[config.mk]
export PLATFORM = ihp-sg13g2
export DESIGN_NAME = fetch_unit
export DESIGN_NICKNAME = d
export VERILOG_FILES = /design/src/rtl/fetch_unit.sv
export SDC_FILE = /design/constraint.sdc
export NUM_CORES = 1
export LEC_CHECK = 0
export ABC_AREA = 1
export BUFFER_PORTS_ARGS = -buffer_cell sg13g2_buf_4
export CAP_MARGIN = 20
export CORE_UTILIZATION = 59
export CTS_CLUSTER_SIZE = 8
export DETAILED_ROUTE_END_ITERATION = 6
export PLACE_DENSITY = 0.84
export SLEW_MARGIN = 10
export SYNTH_ARGS = -nofsm -noshare
export SYNTH_HDL_FRONTEND = slang
export SYNTH_SLANG_ARGS = --single-unit
[constraint.sdc]
create_clock -name clk_i -period 3.45 [get_ports clk_i]
set_input_delay 0.1725 -clock clk_i [delete_from_list [all_inputs] [get_ports clk_i]]
set_output_delay 0.1725 -clock clk_i [all_outputs]
set_load 0.02 [all_outputs]
[src/rtl/fetch_unit.sv]
// fetch_unit: in-order instruction fetch stage; a slot ring sits between the PC stream and imem.
// Build option FETCH_MISALIGN_CHECK_EN: misaligned PCs skip memory and return a flagged NOP.
module fetch_unit #(
  parameter int width_p = 32,
  parameter int depth_p = 4
) (
  input  logic               clk_i,
  input  logic               rst_ni,
  input  logic               pc_valid_i,
  input  logic [width_p-1:0] pc_i,
  output logic               pc_ready_o,
  input  logic               flush_i,
  output logic               imem_req_o,
  output logic [width_p-1:0] imem_addr_o,
  input  logic               imem_gnt_i,
  input  logic               imem_rvalid_i,
  input  logic [width_p-1:0] imem_rdata_i,
  output logic               instr_valid_o,
  input  logic               instr_ready_i,
  output logic [width_p-1:0] instr_o,
  output logic [width_p-1:0] instr_pc_o,
  output logic               instr_misaligned_o
);

  localparam int idx_w = $clog2(depth_p);
  localparam int ptr_w = idx_w + 1;
  localparam logic [ptr_w-1:0] ptr_one = ptr_w'(1);

  logic [ptr_w-1:0] alloc_reg, fill_reg, rd_reg, disc_reg;
  logic [ptr_w-1:0] unfilled, used;
  logic [ptr_w:0]   occupancy;
  logic             space, misaligned, accept;
  logic             rsp, rsp_drop, rsp_fill, pop, rvalid_owed;
  logic [idx_w-1:0] alloc_idx, rd_idx, fill_slot;

  logic [width_p-1:0] slot_pc    [depth_p];
  logic [width_p-1:0] slot_instr [depth_p];

  assign alloc_idx = alloc_reg[idx_w-1:0];
  assign rd_idx    = rd_reg[idx_w-1:0];

  // Flushed-but-owed responses still occupy memory capacity, so they count against space.
  assign used      = alloc_reg - rd_reg;
  assign occupancy = {1'b0, used} + {1'b0, disc_reg};
  assign space     = occupancy < (ptr_w + 1)'(depth_p);

  assign accept      = rst_ni & pc_valid_i & space & ~flush_i;
  assign imem_req_o  = accept & ~misaligned;
  assign pc_ready_o  = misaligned ? accept : (imem_req_o & imem_gnt_i);
  assign imem_addr_o = rst_ni ? {pc_i[width_p-1:2], 2'b00} : '0;

  assign rsp         = imem_rvalid_i & ~flush_i;
  assign rsp_drop    = rsp & (disc_reg != '0);
  assign rsp_fill    = rsp & (disc_reg == '0);
  assign pop         = instr_valid_o & instr_ready_i & ~flush_i;
  assign rvalid_owed = imem_rvalid_i & ((disc_reg != '0) | (unfilled != '0));

  assign instr_o    = slot_instr[rd_idx];
  assign instr_pc_o = slot_pc[rd_idx];

`ifdef FETCH_MISALIGN_CHECK_EN
  localparam logic [width_p-1:0] nop_instr = width_p'(32'h0000_0013);

  // Memory requests are a subsequence of the slots; mreq/fill count only those.
  logic [ptr_w-1:0] mreq_reg;
  logic             issue;
  logic             slot_done [depth_p];
  logic             slot_mis  [depth_p];
  logic [idx_w-1:0] req_slot  [depth_p];

  assign misaligned         = pc_i[1:0] != 2'b00;
  assign issue              = imem_req_o & imem_gnt_i;
  assign unfilled           = mreq_reg - fill_reg;
  assign fill_slot          = req_slot[fill_reg[idx_w-1:0]];
  assign instr_valid_o      = (used != '0) && slot_done[rd_idx];
  assign instr_misaligned_o = slot_mis[rd_idx];

  always_ff @(posedge clk_i) begin
    if (!rst_ni) begin
      mreq_reg <= '0;
    end else if (flush_i) begin
      mreq_reg <= '0;
    end else if (issue) begin
      mreq_reg <= mreq_reg + ptr_one;
    end
  end
`else
  assign misaligned         = 1'b0;
  assign unfilled           = alloc_reg - fill_reg;
  assign fill_slot          = fill_reg[idx_w-1:0];
  assign instr_valid_o      = (fill_reg - rd_reg) != '0;
  assign instr_misaligned_o = 1'b0;
`endif

  always_ff @(posedge clk_i) begin
    if (!rst_ni) begin
      alloc_reg <= '0;
      fill_reg  <= '0;
      rd_reg    <= '0;
      disc_reg  <= '0;
    end else if (flush_i) begin
      // A response landing in the flush cycle is dropped and settles one owed slot.
      alloc_reg <= '0;
      fill_reg  <= '0;
      rd_reg    <= '0;
      disc_reg  <= disc_reg + unfilled - ptr_w'(rvalid_owed);
    end else begin
      if (pc_ready_o) alloc_reg <= alloc_reg + ptr_one;
      if (rsp_fill)   fill_reg  <= fill_reg + ptr_one;
      if (rsp_drop)   disc_reg  <= disc_reg - ptr_one;
      if (pop)        rd_reg    <= rd_reg + ptr_one;
    end
  end

  for (genvar gi = 0; gi < depth_p; gi++) begin : g_slot
    logic [width_p-1:0] pc_reg, instr_reg;
    logic               alloc_hit, fill_hit;

    assign alloc_hit = pc_ready_o && (alloc_idx == idx_w'(gi));
    assign fill_hit  = rsp_fill && (fill_slot == idx_w'(gi));

    always_ff @(posedge clk_i) begin
      if (!rst_ni) begin
        pc_reg    <= '0;
        instr_reg <= '0;
      end else begin
        if (alloc_hit) pc_reg <= pc_i;
        if (fill_hit) instr_reg <= imem_rdata_i;
`ifdef FETCH_MISALIGN_CHECK_EN
        else if (alloc_hit && misaligned) instr_reg <= nop_instr;
`endif
      end
    end

    assign slot_pc[gi]    = pc_reg;
    assign slot_instr[gi] = instr_reg;

`ifdef FETCH_MISALIGN_CHECK_EN
    logic             done_reg, mis_reg;
    logic [idx_w-1:0] tag_reg;

    always_ff @(posedge clk_i) begin
      if (!rst_ni) begin
        done_reg <= 1'b0;
        mis_reg  <= 1'b0;
        tag_reg  <= '0;
      end else begin
        if (alloc_hit) begin
          done_reg <= misaligned;
          mis_reg  <= misaligned;
        end else if (fill_hit) begin
          done_reg <= 1'b1;
        end
        // Entry gi of the request queue remembers which slot its response belongs to.
        if (issue && (mreq_reg[idx_w-1:0] == idx_w'(gi))) tag_reg <= alloc_idx;
      end
    end

    assign slot_done[gi] = done_reg;
    assign slot_mis[gi]  = mis_reg;
    assign req_slot[gi]  = tag_reg;
`endif
  end

endmodule

==> results of run 1 <==
-- tightest hold or removal path: stages --
cell	delay, ns
sg13g2_buf_4	0.07
sg13g2_inv_1	0.03
sg13g2_a21oi_1	0.05
-- power by group --
part	internal, mW	switching [mW]	total (mW)
logic	0.188	0.300	0.488
clock network	1.87	0.920	2.79
registers	4.29	0.0172	4.31
-- cell type report --
type,count,area share (%)
Inverter,277,4.94
Tie cell,271,6.44
Clock inverter,1,0.0356
Clock buffer,49,6.64
Timing Repair Buffer,341,12.1
Multi-Input combinational cell,910,26.9
Sequential cell,268,43.0
-- cell families after synthesis --
kind of cell,count (synthesis)
compound gates,718
xor+xnor,12
buf+inv,407
flops,268
other cells,2
simple gates,180
-- Yosys cell counts, drive strengths merged --
| library cell | n | area, um^2 |
|---|---|---|
| o21ai | 358 | 3250 |
| nor3 | 14 | 134 |
| dfrbpq | 268 | 13100 |
| nor2b | 1 | 9.07 |
| xor2 | 2 | 29.0 |
| inv | 277 | 1510 |
| nor2 | 53 | 388 |
| nand4 | 1 | 10.9 |
| a22oi | 64 | 694 |
| a21oi | 295 | 2680 |
| a221oi | 1 | 14.5 |
| tiehi | 1 | 7.26 |
| buf | 130 | 1240 |
| and3 | 1 | 12.7 |
| xnor2 | 10 | 145 |
| tielo | 1 | 7.26 |
| nand2 | 93 | 686 |
| nand3 | 11 | 99.8 |
| and2 | 4 | 36.3 |
| nand2b | 2 | 18.1 |
-- per-stage QoR --
stage	hold slack [ns]	worst slack (ns)	instances	utilization [%]	total power [mW]
floorplan	0.266	1.94	1856	-	4.60
global placement	0.275	1.43	2067	70.6	4.81
detailed placement	0.279	1.26	2067	70.6	4.82
CTS	0.0248	1.17	2117	75.6	7.60
global route	0.0240	0.978	2117	75.6	7.77
finish	0.0477	1.20	2117	75.6	7.59
-- path summary, 6_finish.rpt --
path	start	end	slack [ns]	cells after the start
max	rd_reg[1]$_SDFFE_PP0P_	g_slot[0].pc_reg[18]$_SDFFE_PN0P_	1.20	15
min	imem_rdata_i[24]	g_slot[3].instr_reg[24]$_SDFFE_PN0P_	0.05	3
max reg2reg	rd_reg[1]$_SDFFE_PP0P_	g_slot[0].pc_reg[18]$_SDFFE_PN0P_	1.20	15
min reg2reg	g_slot[2].instr_reg[21]$_SDFFE_PN0P_	g_slot[2].instr_reg[21]$_SDFFE_PN0P_	0.29	2
-- metal layers --
| layer | GRT usage, % | wire length, um |
|---|---|---|
| Metal5 | 0 | 0 |
| Metal4 | 0.403 | 2160 |
| Metal3 | 16.7 | 20100 |
| Metal2 | 30.0 | 26500 |
==> impl_results.rst, run 1 <==
.. list-table::
   :header-rows: 1

   * - Metric
     - Value
   * - Data arrival, critical path
     - 2.42 ns
   * - Final Cycle Share
     - 65.3%
   * - Global-route wire length before repair
     - 77900 um
   * - # diodes
     - 0
   * - Clock-pin slew reported for the worst setup and hold paths after clock tree synthesis
     - 0.03 ns
   * - Post-synthesis share of cell area spent on and, or, nand and nor gates
     - 5.79%
   * - Slew headroom
     - 79.0%
   * - Number of port buffers
     - 167
   * - Effective utilization at floorplan
     - 59.7%
   * - Post-synthesis sequential area ratio
     - 54.5%
   * - Largest family of logic cells by synthesized area
     - compound AO/OA/AOI/OAI gates
   * - Per-instance average area after synthesis
     - 15.2 um^2
   * - Setup Skew
     - 0.00746 ns
   * - Cell at the slowest stage of the critical path
     - sg13g2_dfrbpq_1
   * - Number of hold violations in the final report
     - 0
   * - Cell area after layout
     - 30500 um^2
   * - CTS max path bufs
     - 3
   * - Leak Pwr
     - 817 nW
   * - Count of vias placed by the detailed router
     - 12000
   * - Number of clock sinks
     - 268
   * - Final number of setup-violating endpoints
     - 0
   * - Critical path class
     - register to register
   * - Number of buffers added to fix hold violations after cts
     - 0
   * - Final-layout fill cell count
     - 1766
   * - Status
     - finished clean
   * - Startpoint class of the critical path
     - register
   * - Cell family with the largest share of critical-path delay
     - buffers and inverters
   * - Num tapcells
     - 0
   * - Vias in the first global route
     - 12000
   * - Number of antenna violations at the first check in global routing
     - 0
   * - Count of final max-slew check failures
     - 0
   * - Final setup TNS
     - 0 ns
   * - Worst vdd ir
     - 4.81 mV
   * - Most common library cell in the layout ignoring fill and taps
     - sg13g2_o21ai_1
   * - Cts bufs inserted
     - 43
   * - Routed vias/inst
     - 5.68
   * - Area share of xor/xnor cells in the synthesized design
     - 0.723%
   * - Crit path required time
     - 3.62 ns
   * - Least-Margin Pin Slew
     - 0.527 ns
   * - Detailed-router iteration count before antenna repair
     - 4
   * - Nature of the critical path endpoint
     - register
   * - Depth of the CTS H-tree
     - 3
   * - Area of the multi-input gates
     - 8210 um^2
   * - X dimension of the die
     - 237 um
   * - DRC marker count from the first detailed-route iteration
     - 734
   * - Core Area
     - 40400 um^2
   * - Clock Tree Root
     - sg13g2_buf_8
   * - Register cell area after layout
     - 13100 um^2
   * - Crit path cell chain
     - xnor2_1, and2_1, a21oi_2, nand2_2, nand2b_1, nor3_2, nand2_2, nor3_1, buf_1, buf_1, buf_1, buf_1, buf_1, o21ai_1, a21oi_1
   * - Post-Synthesis Cells
     - 1587
   * - Number of rows created at floorplan
     - 53
   * - MaxCap Viol Count
     - 0
   * - Combined area of all synthesized cells
     - 24100 um^2
   * - Most prevalent standard cell on the critical path
     - sg13g2_buf_1
   * - Portion of netlist area occupied by mux cells
     - 0%
   * - Average wire length per cell after detail routing
     - 23.0 um
   * - Die area
     - 56200 um^2
   * - Clock latency on the worst-skew pair
     - 0.30 ns
   * - Number of nets in the final layout
     - 2183
   * - Instance area at placement
     - 28500 um^2
   * - Pins over their fanout limit
     - 0
   * - Commonest cells after routing, fill and taps aside
     - 358 x sg13g2_o21ai_1, 294 x sg13g2_a21oi_1, 276 x sg13g2_inv_1
   * - Vert. Die Dim
     - 237 um
   * - Routability congestion estimate from global placement
     - 0.536
   * - Peak fanout along the critical path
     - 8
   * - Residual overflow from global routing
     - 0
   * - Share of the synthesized area in compound gates (AO/OA/AOI/OAI)
     - 27.5%
   * - Setup repair bufs after CTS
     - 0
   * - Wirelength, routed
     - 48800 um
   * - Top-level port count
     - 171
   * - Maximum cell stage delay along the critical path
     - 0.28 ns
   * - Shortest clock period the worst path allows after layout
     - 2.25 ns
   * - Detailed placer's ending HPWL
     - 37900 um
   * - Setup repair after global routing missed its margin
     - false
   * - Min-delay worst type
     - primary input to register
   * - Resize count post-CTS
     - 0
   * - Proportion of layout cells with a drive suffix above 1
     - 10.6%
   * - DRC Markers
     - 0
   * - Layout area overhead
     - 26.7%
   * - GRT Total Usage
     - 11.4%
   * - Distinct cell type count after synthesis
     - 28
   * - Clock tree from TritonCTS
     - done
   * - Sum of buffers and inverters on the critical path
     - 5
   * - Final ANT Viol Nets
     - 0
   * - Peak clock frequency supported by timing
     - 444 MHz
   * - Total power density per cell area
     - 248 nW/um^2
   * - Largest net degree at the start of global routing
     - 9
   * - Number of warnings issued by yosys
     - 1
   * - Synthesis-stage register bit count
     - 268
Note: power is estimated with default switching activity, not from simulation.
==> run 2: changes to the inputs <==
--- a/config.mk
+++ b/config.mk
@@ -8,10 +8,10 @@
 export ABC_AREA = 1
 export BUFFER_PORTS_ARGS = -buffer_cell sg13g2_buf_4
 export CAP_MARGIN = 20
-export CORE_UTILIZATION = 59
+export CORE_UTILIZATION = 53
 export CTS_CLUSTER_SIZE = 8
 export DETAILED_ROUTE_END_ITERATION = 6
-export PLACE_DENSITY = 0.84
+export PLACE_DENSITY = 0.8
 export SLEW_MARGIN = 10
 export SYNTH_ARGS = -nofsm -noshare
 export SYNTH_HDL_FRONTEND = slang
==> constraint.sdc (replaced) <==
create_clock -name clk_i -period 1.9 [get_ports clk_i]
set_input_delay 0.095 -clock clk_i [delete_from_list [all_inputs] [get_ports clk_i]]
set_output_delay 0.095 -clock clk_i [all_outputs]
set_load 0.02 [all_outputs]
==> impl_results.rst, run 2 (synthesis gave the netlist of run 1 again) <==
.. list-table::
   :header-rows: 1

   * - Metric
     - Value
   * - Final cell count without fillers
     - 2206 (+4.2%)
   * - DR WL Metal3
     - 21500 um (+7.1%)
   * - Final-layout fill cell count
     - 1999 (+13%)
   * - Min-delay worst type
     - primary input to register
   * - Amount of wire on Metal4 after detailed routing
     - 1810 um (-16%)
   * - Most common library cell in the layout ignoring fill and taps
     - sg13g2_o21ai_1
   * - Residual overflow from global routing
     - 0 (unchanged)
   * - Leak Pwr
     - 1060 nW (+30%)
   * - Final setup slack of the worst path
     - 0.119 ns (-1.08 ns)
   * - DRT Metal2 WL
     - 27500 um (+3.8%)
   * - Clock tree from TritonCTS
     - done
   * - X dimension of the die
     - 248 um (+4.7%)
   * - Cell area after layout
     - 31900 um^2 (+4.5%)
   * - GRT Total Usage
     - 10.8% (-0.66 points)
   * - Routability congestion estimate from global placement
     - 0.545 (+1.7%)
   * - Peak clock frequency supported by timing
     - 562 MHz (+26%)
   * - Average wire length per cell after detail routing
     - 23.1 um (+0.11%)
   * - Critical path class
     - register to register
   * - Final number of setup-violating endpoints
     - 0 (unchanged)
   * - Instance area at placement
     - 28800 um^2 (+1.0%)
   * - Final Cycle Share
     - 93.7% (+28 points)
   * - Top sig layer
     - Metal5
   * - Design Power
     - 13.9 mW (+83%)
   * - Status
     - finished clean
   * - Layout area overhead
     - 32.5%
   * - Commonest cells after routing, fill and taps aside
     - 358 x sg13g2_o21ai_1, 294 x sg13g2_a21oi_1, 275 x sg13g2_inv_1
   * - Count of final max-slew check failures
     - 0 (unchanged)
   * - Clock-pin slew reported for the worst setup and hold paths after clock tree synthesis
     - 0.03 ns (about the same)
   * - Number of hold violations in the final report
     - 0 (unchanged)
   * - Clock Tree Root
     - sg13g2_buf_8
   * - Core Area
     - 45000 um^2 (+11%)
   * - Die area
     - 61600 um^2 (+9.6%)
   * - Smallest hold slack
     - 0.0336 ns (-0.0141 ns)
   * - Pre-CTS worst setup slack
     - 0.0292 ns (-1.23 ns)
   * - Clock latency on the worst-skew pair
     - 0.30 ns (about the same)
   * - Area of the multi-input gates
     - 8220 um^2 (+0.13%)
   * - Shortest clock period the worst path allows after layout
     - 1.78 ns (-0.472 ns)
   * - Detailed placer's ending HPWL
     - 38400 um (+1.1%)
   * - Data arrival, critical path
     - 1.95 ns (-0.47 ns)
   * - Depth of the CTS H-tree
     - 3 (unchanged)
   * - Least-Margin Pin Slew
     - 0.260 ns (-0.267 ns)
   * - Global-route wire length before repair
     - 80400 um (+3.2%)
   * - Setup repair after global routing missed its margin
     - false
   * - Top-level port count
     - 171 (unchanged)
   * - Routed vias/inst
     - 5.62 (-1.1%)
   * - Slew headroom
     - 89.6% (+11 points)
   * - Count of vias placed by the detailed router
     - 12400 (+3.1%)
   * - Number of rows created at floorplan
     - 56 (+5.7%)
   * - Final setup TNS
     - 0 ns (unchanged)
   * - Wirelength, routed
     - 50900 um (+4.3%)
   * - Vert. Die Dim
     - 248 um (+4.7%)
   * - Number of nets in the final layout
     - 2272 (+4.1%)
   * - Number of clock sinks
     - 268 (unchanged)
   * - Number of antenna violations at the first check in global routing
     - 0 (unchanged)
   * - DRC marker count from the first detailed-route iteration
     - 677 (-7.8%)
   * - Effective utilization at floorplan
     - 53.5% (-6.1 points)
   * - Proportion of layout cells with a drive suffix above 1
     - 12.1% (+1.5 points)
   * - Nature of the critical path endpoint
     - register
   * - Pins over their fanout limit
     - 0 (unchanged)
   * - # diodes
     - 0 (unchanged)
   * - Worst vdd ir
     - 16.0 mV (+230%)
   * - Final ANT Viol Nets
     - 0 (unchanged)
   * - MaxCap Viol Count
     - 0 (unchanged)
   * - DP Cell Count
     - 2091 (+1.2%)
   * - Setup Skew
     - 0.00845 ns (+0.000993 ns)
   * - Final core utilization
     - 70.9% (-4.7 points)
   * - Peak fanout along the critical path
     - 8 (unchanged)
   * - Largest net degree at the start of global routing
     - 9 (unchanged)
   * - Total power density per cell area
     - 435 nW/um^2 (+75%)
   * - Crit path required time
     - 2.07 ns (-1.55 ns)
   * - CTS max path bufs
     - 3 (unchanged)
   * - Number of port buffers
     - 167 (unchanged)
   * - Num tapcells
     - 0 (unchanged)
   * - DRC Markers
     - 0 (unchanged)
   * - Cts bufs inserted
     - 43 (unchanged)
   * - Vias in the first global route
     - 12200 (+2.0%)
   * - Register cell area after layout
     - 13100 um^2 (about the same)
   * - Startpoint class of the critical path
     - register
   * - Detailed-router iteration count before antenna repair
     - 4 (unchanged)
## run 2: changes by cell type in the layout (fill, tap and decap cells not counted), sizes merged
cell | before | now
dlygate4sd3 | 0 | 65
buf | 390 | 414
## run 2: timing repair
| action | 4_1_cts | 5_1_grt |
|---|---|---|
| hold buffers | 65 | 0 |
| setup buffers | 0 | 0 |
| hold endpoints to repair | 154 | 0 |
| setup endpoints to repair | 21 | 77 |
| resized for setup | 3 | 9 |
## run 2: per-layer routing
metal,vias to the layer above,global-route usage (%)
Metal1,6443,-
Metal2,5597,28.2
Metal5,-,0
Metal4,6,0.177
Metal3,353,16.0
## run 2: final timing paths
path	start	slack (ns)	end	cells after the start
max	rd_reg[1]$_SDFFE_PP0P_	0.12	g_slot[0].pc_reg[29]$_SDFFE_PN0P_	12
min	rst_ni	0.03	disc_reg[0]$_SDFFE_PN0P_	3
max reg2reg	rd_reg[1]$_SDFFE_PP0P_	0.12	g_slot[0].pc_reg[29]$_SDFFE_PN0P_	12
min reg2reg	g_slot[1].pc_reg[26]$_SDFFE_PN0P_	0.29	g_slot[1].pc_reg[26]$_SDFFE_PN0P_	2
## run 2: power breakdown
part	internal [mW]	total, mW	switching, mW
registers	7.79	7.82	0.0301
clock network	3.40	5.09	1.69
logic	0.416	0.990	0.574
total	11.6	13.9	2.29
## run 2: layout make-up
cell class                 count  share of cell area [%]
inverter                     277                    4.73
clock buffer                  49                    6.35
tie                          271                    6.16
sequential                   268                    41.1
timing repair buffer         430                    15.8
multi-input combinational    910                    25.8
clock inverter                 1                  0.0341
## run 2: critical path, stage by stage, from the launching register on
cell and delay, ns:
sg13g2_dfrbpq_1 0.21, sg13g2_xnor2_1 0.15, sg13g2_and2_1 0.14, sg13g2_a21oi_2 0.05
sg13g2_nand2_2 0.04, sg13g2_nand2b_1 0.07, sg13g2_nor3_2 0.13, sg13g2_nand2_2 0.10
sg13g2_nor3_1 0.16, sg13g2_buf_1 0.20, sg13g2_buf_1 0.20, sg13g2_buf_1 0.14
sg13g2_a21oi_1 0.08
==> run 3: changes to the inputs <==
--- a/config.mk
+++ b/config.mk
@@ -8,10 +8,11 @@
 export ABC_AREA = 1
 export BUFFER_PORTS_ARGS = -buffer_cell sg13g2_buf_4
 export CAP_MARGIN = 20
-export CORE_UTILIZATION = 53
+export CORE_UTILIZATION = 54
+export CTS_BUF_LIST = sg13g2_buf_8
 export CTS_CLUSTER_SIZE = 8
 export DETAILED_ROUTE_END_ITERATION = 6
-export PLACE_DENSITY = 0.8
+export PLACE_DENSITY = 0.81
 export SLEW_MARGIN = 10
 export SYNTH_ARGS = -nofsm -noshare
 export SYNTH_HDL_FRONTEND = slang
==> impl_results.rst, run 3 (synthesis gave the netlist of run 1 again) <==
.. list-table::
   :header-rows: 1

   * - Metric
     - Value
   * - Pins over their fanout limit
     - 0 (unchanged)
   * - Vias in the first global route
     - 12200 (-0.23%)
   * - Setup Skew
     - 0.00757 ns (-0.000875 ns)
   * - DRT Metal2 WL
     - 26900 um (-2.2%)
   * - Instance area at placement
     - 28800 um^2 (about the same)
   * - Die area
     - 60600 um^2 (-1.6%)
   * - Status
     - finished clean
   * - Amount of wire on Metal4 after detailed routing
     - 1940 um (+7.3%)
   * - Number of rows created at floorplan
     - 55 (-1.8%)
   * - Nature of the critical path endpoint
     - register
   * - Top sig layer
     - Metal5
   * - Detailed placer's ending HPWL
     - 38400 um (+0.16%)
   * - Layout area overhead
     - 28.6%
   * - DRC marker count from the first detailed-route iteration
     - 712 (+5.2%)
   * - # diodes
     - 0 (unchanged)
   * - Effective utilization at floorplan
     - 55.0% (+1.5 points)
   * - Final number of setup-violating endpoints
     - 0 (unchanged)
   * - Clock-pin slew reported for the worst setup and hold paths after clock tree synthesis
     - 0.03 ns (about the same)
   * - Final ANT Viol Nets
     - 0 (unchanged)
   * - Detailed-router iteration count before antenna repair
     - 5 (+1)
   * - Final Cycle Share
     - 94.2% (+0.48 points)
   * - Final-layout fill cell count
     - 1991 (-0.40%)
   * - Final setup TNS
     - 0 ns (unchanged)
   * - Commonest cells after routing, fill and taps aside
     - 358 x sg13g2_o21ai_1, 294 x sg13g2_a21oi_1, 275 x sg13g2_inv_1
   * - Largest net degree at the start of global routing
     - 9 (unchanged)
   * - Critical register-to-register path endpoint
     - g_slot[0].pc_reg[21]$_SDFFE_PN0P_
   * - Wirelength, routed
     - 49900 um (-2.0%)
   * - Leak Pwr
     - 1010 nW (-4.8%)
   * - X dimension of the die
     - 246 um (-0.80%)
   * - Final cell count without fillers
     - 2201 (-0.23%)
   * - Cell area after layout
     - 31000 um^2 (-2.9%)
   * - Critical path class
     - register to register
   * - Reg2reg setup slack
     - 0.11 ns (about the same)
   * - Maximum cell stage delay along the critical path
     - 0.22 ns (about the same)
   * - Peak clock frequency supported by timing
     - 559 MHz (-0.51%)
   * - Least-Margin Pin Slew
     - 0.372 ns (+0.112 ns)
   * - DRC Markers
     - 0 (unchanged)
   * - MaxCap Viol Count
     - 0 (unchanged)
   * - Global-route wire length before repair
     - 79500 um (-1.0%)
   * - CTS max path bufs
     - 3 (unchanged)
   * - Data arrival, critical path
     - 1.95 ns (about the same)
   * - Number of hold violations in the final report
     - 0 (unchanged)
   * - Count of vias placed by the detailed router
     - 12100 (-2.2%)
   * - Crit path required time
     - 2.06 ns (about the same)
   * - Total power density per cell area
     - 391 nW/um^2 (-10%)
   * - Startpoint class of the critical path
     - register
   * - Depth of the CTS H-tree
     - 3 (unchanged)
   * - Clock latency on the worst-skew pair
     - 0.29 ns (about the same)
   * - Peak fanout along the critical path
     - 8 (unchanged)
   * - Proportion of layout cells with a drive suffix above 1
     - 12.2% (+0.12 points)
   * - Number of clock sinks
     - 268 (unchanged)
   * - Routability congestion estimate from global placement
     - 0.549 (+0.77%)
   * - Worst vdd ir
     - 7.70 mV (-52%)
   * - Residual overflow from global routing
     - 0 (unchanged)
   * - Number of nets in the final layout
     - 2267 (-0.22%)
   * - Count of final max-slew check failures
     - 0 (unchanged)
   * - DP Cell Count
     - 2091 (unchanged)
   * - Reg2reg path depth
     - 13 (+1)
   * - End of the worst hold path
     - g_slot[2].pc_reg[6]$_SDFFE_PN0P_
   * - Number of port buffers
     - 167 (unchanged)
   * - Clock tree from TritonCTS
     - done
   * - Routed vias/inst
     - 5.51 (-1.9%)
   * - Slew headroom
     - 85.2% (-4.5 points)
   * - Average wire length per cell after detail routing
     - 22.7 um (-1.7%)
   * - Reg2Reg Launch Point
     - alloc_reg[0]$_SDFFE_PP0P_
   * - Startpoint of the most critical hold path
     - pc_i[6]
   * - Cell at the slowest stage of the critical path
     - sg13g2_dfrbpq_2
   * - Num tapcells
     - 0 (unchanged)
   * - Crit path cell chain
     - inv_1, nand2_1, and2_1, a21oi_2, nor2_1, nor3_2, nand2_2, nor3_1, buf_2, buf_4, buf_1, o21ai_1, a21oi_1
   * - Min-delay worst type
     - primary input to register
   * - Shortest clock period the worst path allows after layout
     - 1.79 ns (+0.00915 ns)
   * - Design Power
     - 12.1 mW (-13%)
   * - Clock Tree Root
     - sg13g2_buf_8
   * - GRT Total Usage
     - 10.8% (about the same)
   * - Number of antenna violations at the first check in global routing
     - 0 (unchanged)
   * - Most common library cell in the layout ignoring fill and taps
     - sg13g2_o21ai_1
   * - Hold-critical path depth
     - 3 (unchanged)
   * - Cts bufs inserted
     - 43 (unchanged)
   * - Smallest hold slack
     - 0.0169 ns (-0.0167 ns)
   * - Core Area
     - 43800 um^2 (-2.7%)
   * - Vert. Die Dim
     - 246 um (-0.80%)
   * - DR WL Metal3
     - 21000 um (-2.4%)
   * - Top-level port count
     - 171 (unchanged)
[run 3: cell types whose count changed in the layout (fill, tap and decap cells not counted)]
| cell | before | now |
|---|---|---|
| sg13g2_nor2_2 | 1 | 2 |
| sg13g2_buf_4 | 176 | 178 |
| sg13g2_buf_16 | 40 | 0 |
| sg13g2_buf_8 | 10 | 53 |
| sg13g2_dlygate4sd3_1 | 65 | 57 |
| sg13g2_buf_1 | 159 | 161 |
| sg13g2_buf_2 | 29 | 25 |
| sg13g2_nor2_1 | 52 | 51 |
[run 3: how the worst max path moves through the flow]
stage	startpoint	end	slack (ns)	depth (start not counted)
6_report	alloc_reg[0]$_SDFFE_PP0P_	g_slot[0].pc_reg[21]$_SDFFE_PN0P_	0.11	13
5_1_grt	disc_reg[0]$_SDFFE_PN0P_	g_slot[3].instr_reg[29]$_SDFFE_PN0P_	-0.02	12
4_1_cts	rd_reg[1]$_SDFFE_PP0P_	g_slot[1].pc_reg[16]$_SDFFE_PN0P_	0.05	14
3_5_place_dp	alloc_reg[0]$_SDFFE_PP0P_	g_slot[2].pc_reg[24]$_SDFFE_PN0P_	0.02	14
3_3_place_gp	alloc_reg[0]$_SDFFE_PP0P_	g_slot[1].pc_reg[15]$_SDFFE_PN0P_	0.21	15
2_1_floorplan	rd_reg[1]$_SDFFE_PP0P_	g_slot[1].pc_reg[23]$_SDFFE_PN0P_	0.39	14
[run 3: final cells by class]
| type | count | area, um^2 | area share, % |
|---|---|---|---|
| Clock buffer | 49 | 1160 | 3.73 |
| Inverter | 277 | 1510 | 4.87 |
| Tie cell | 271 | 1970 | 6.34 |
| Sequential cell | 268 | 13100 | 42.4 |
| Multi-Input combinational cell | 910 | 8220 | 26.5 |
| Timing Repair Buffer | 425 | 5000 | 16.1 |
| Clock inverter | 1 | 10.9 | 0.0351 |
[run 3: routing by layer]
metal   vias up  GRT usage [%]
Metal1     6436              -
Metal2     5362           28.1
Metal3      332           16.1
Metal4        2          0.201
Metal5        -              0
[run 3: power by group]
part | total [mW] | internal [mW] | switching, mW
clock | 3.35 | 1.90 | 1.44
combinational | 0.965 | 0.407 | 0.558
sequential | 7.80 | 7.77 | 0.0303
[run 3: stage by stage]
| stage | util (%) | worst slack, ns |
|---|---|---|
| after CTS | 70.5 | 0.0490 |
| after floorplan | - | 0.389 |
| after global placement | 65.8 | 0.212 |
| after global routing | 70.8 | -0.0174 |
| after detailed placement | 65.8 | 0.0228 |
| final | 70.8 | 0.110 |
[run 3: what timing repair did]
item / in CTS / in global routing
endpoints found under the hold margin: 68 / 2
gates resized for setup: 3 / 19
pin swaps: 0 / 4
setup buffers: 0 / 3
hold buffers: 56 / 1
endpoints found under the setup margin: 13 / 65
[run 3: critical path, delay by kind of cell, from the launching register on]
| family | cells | cell delay [ns] |
|---|---|---|
| simple gates | 6 | 0.66 |
| flops | 1 | 0.22 |
| buf+inv | 4 | 0.53 |
| compound gates | 3 | 0.24 |
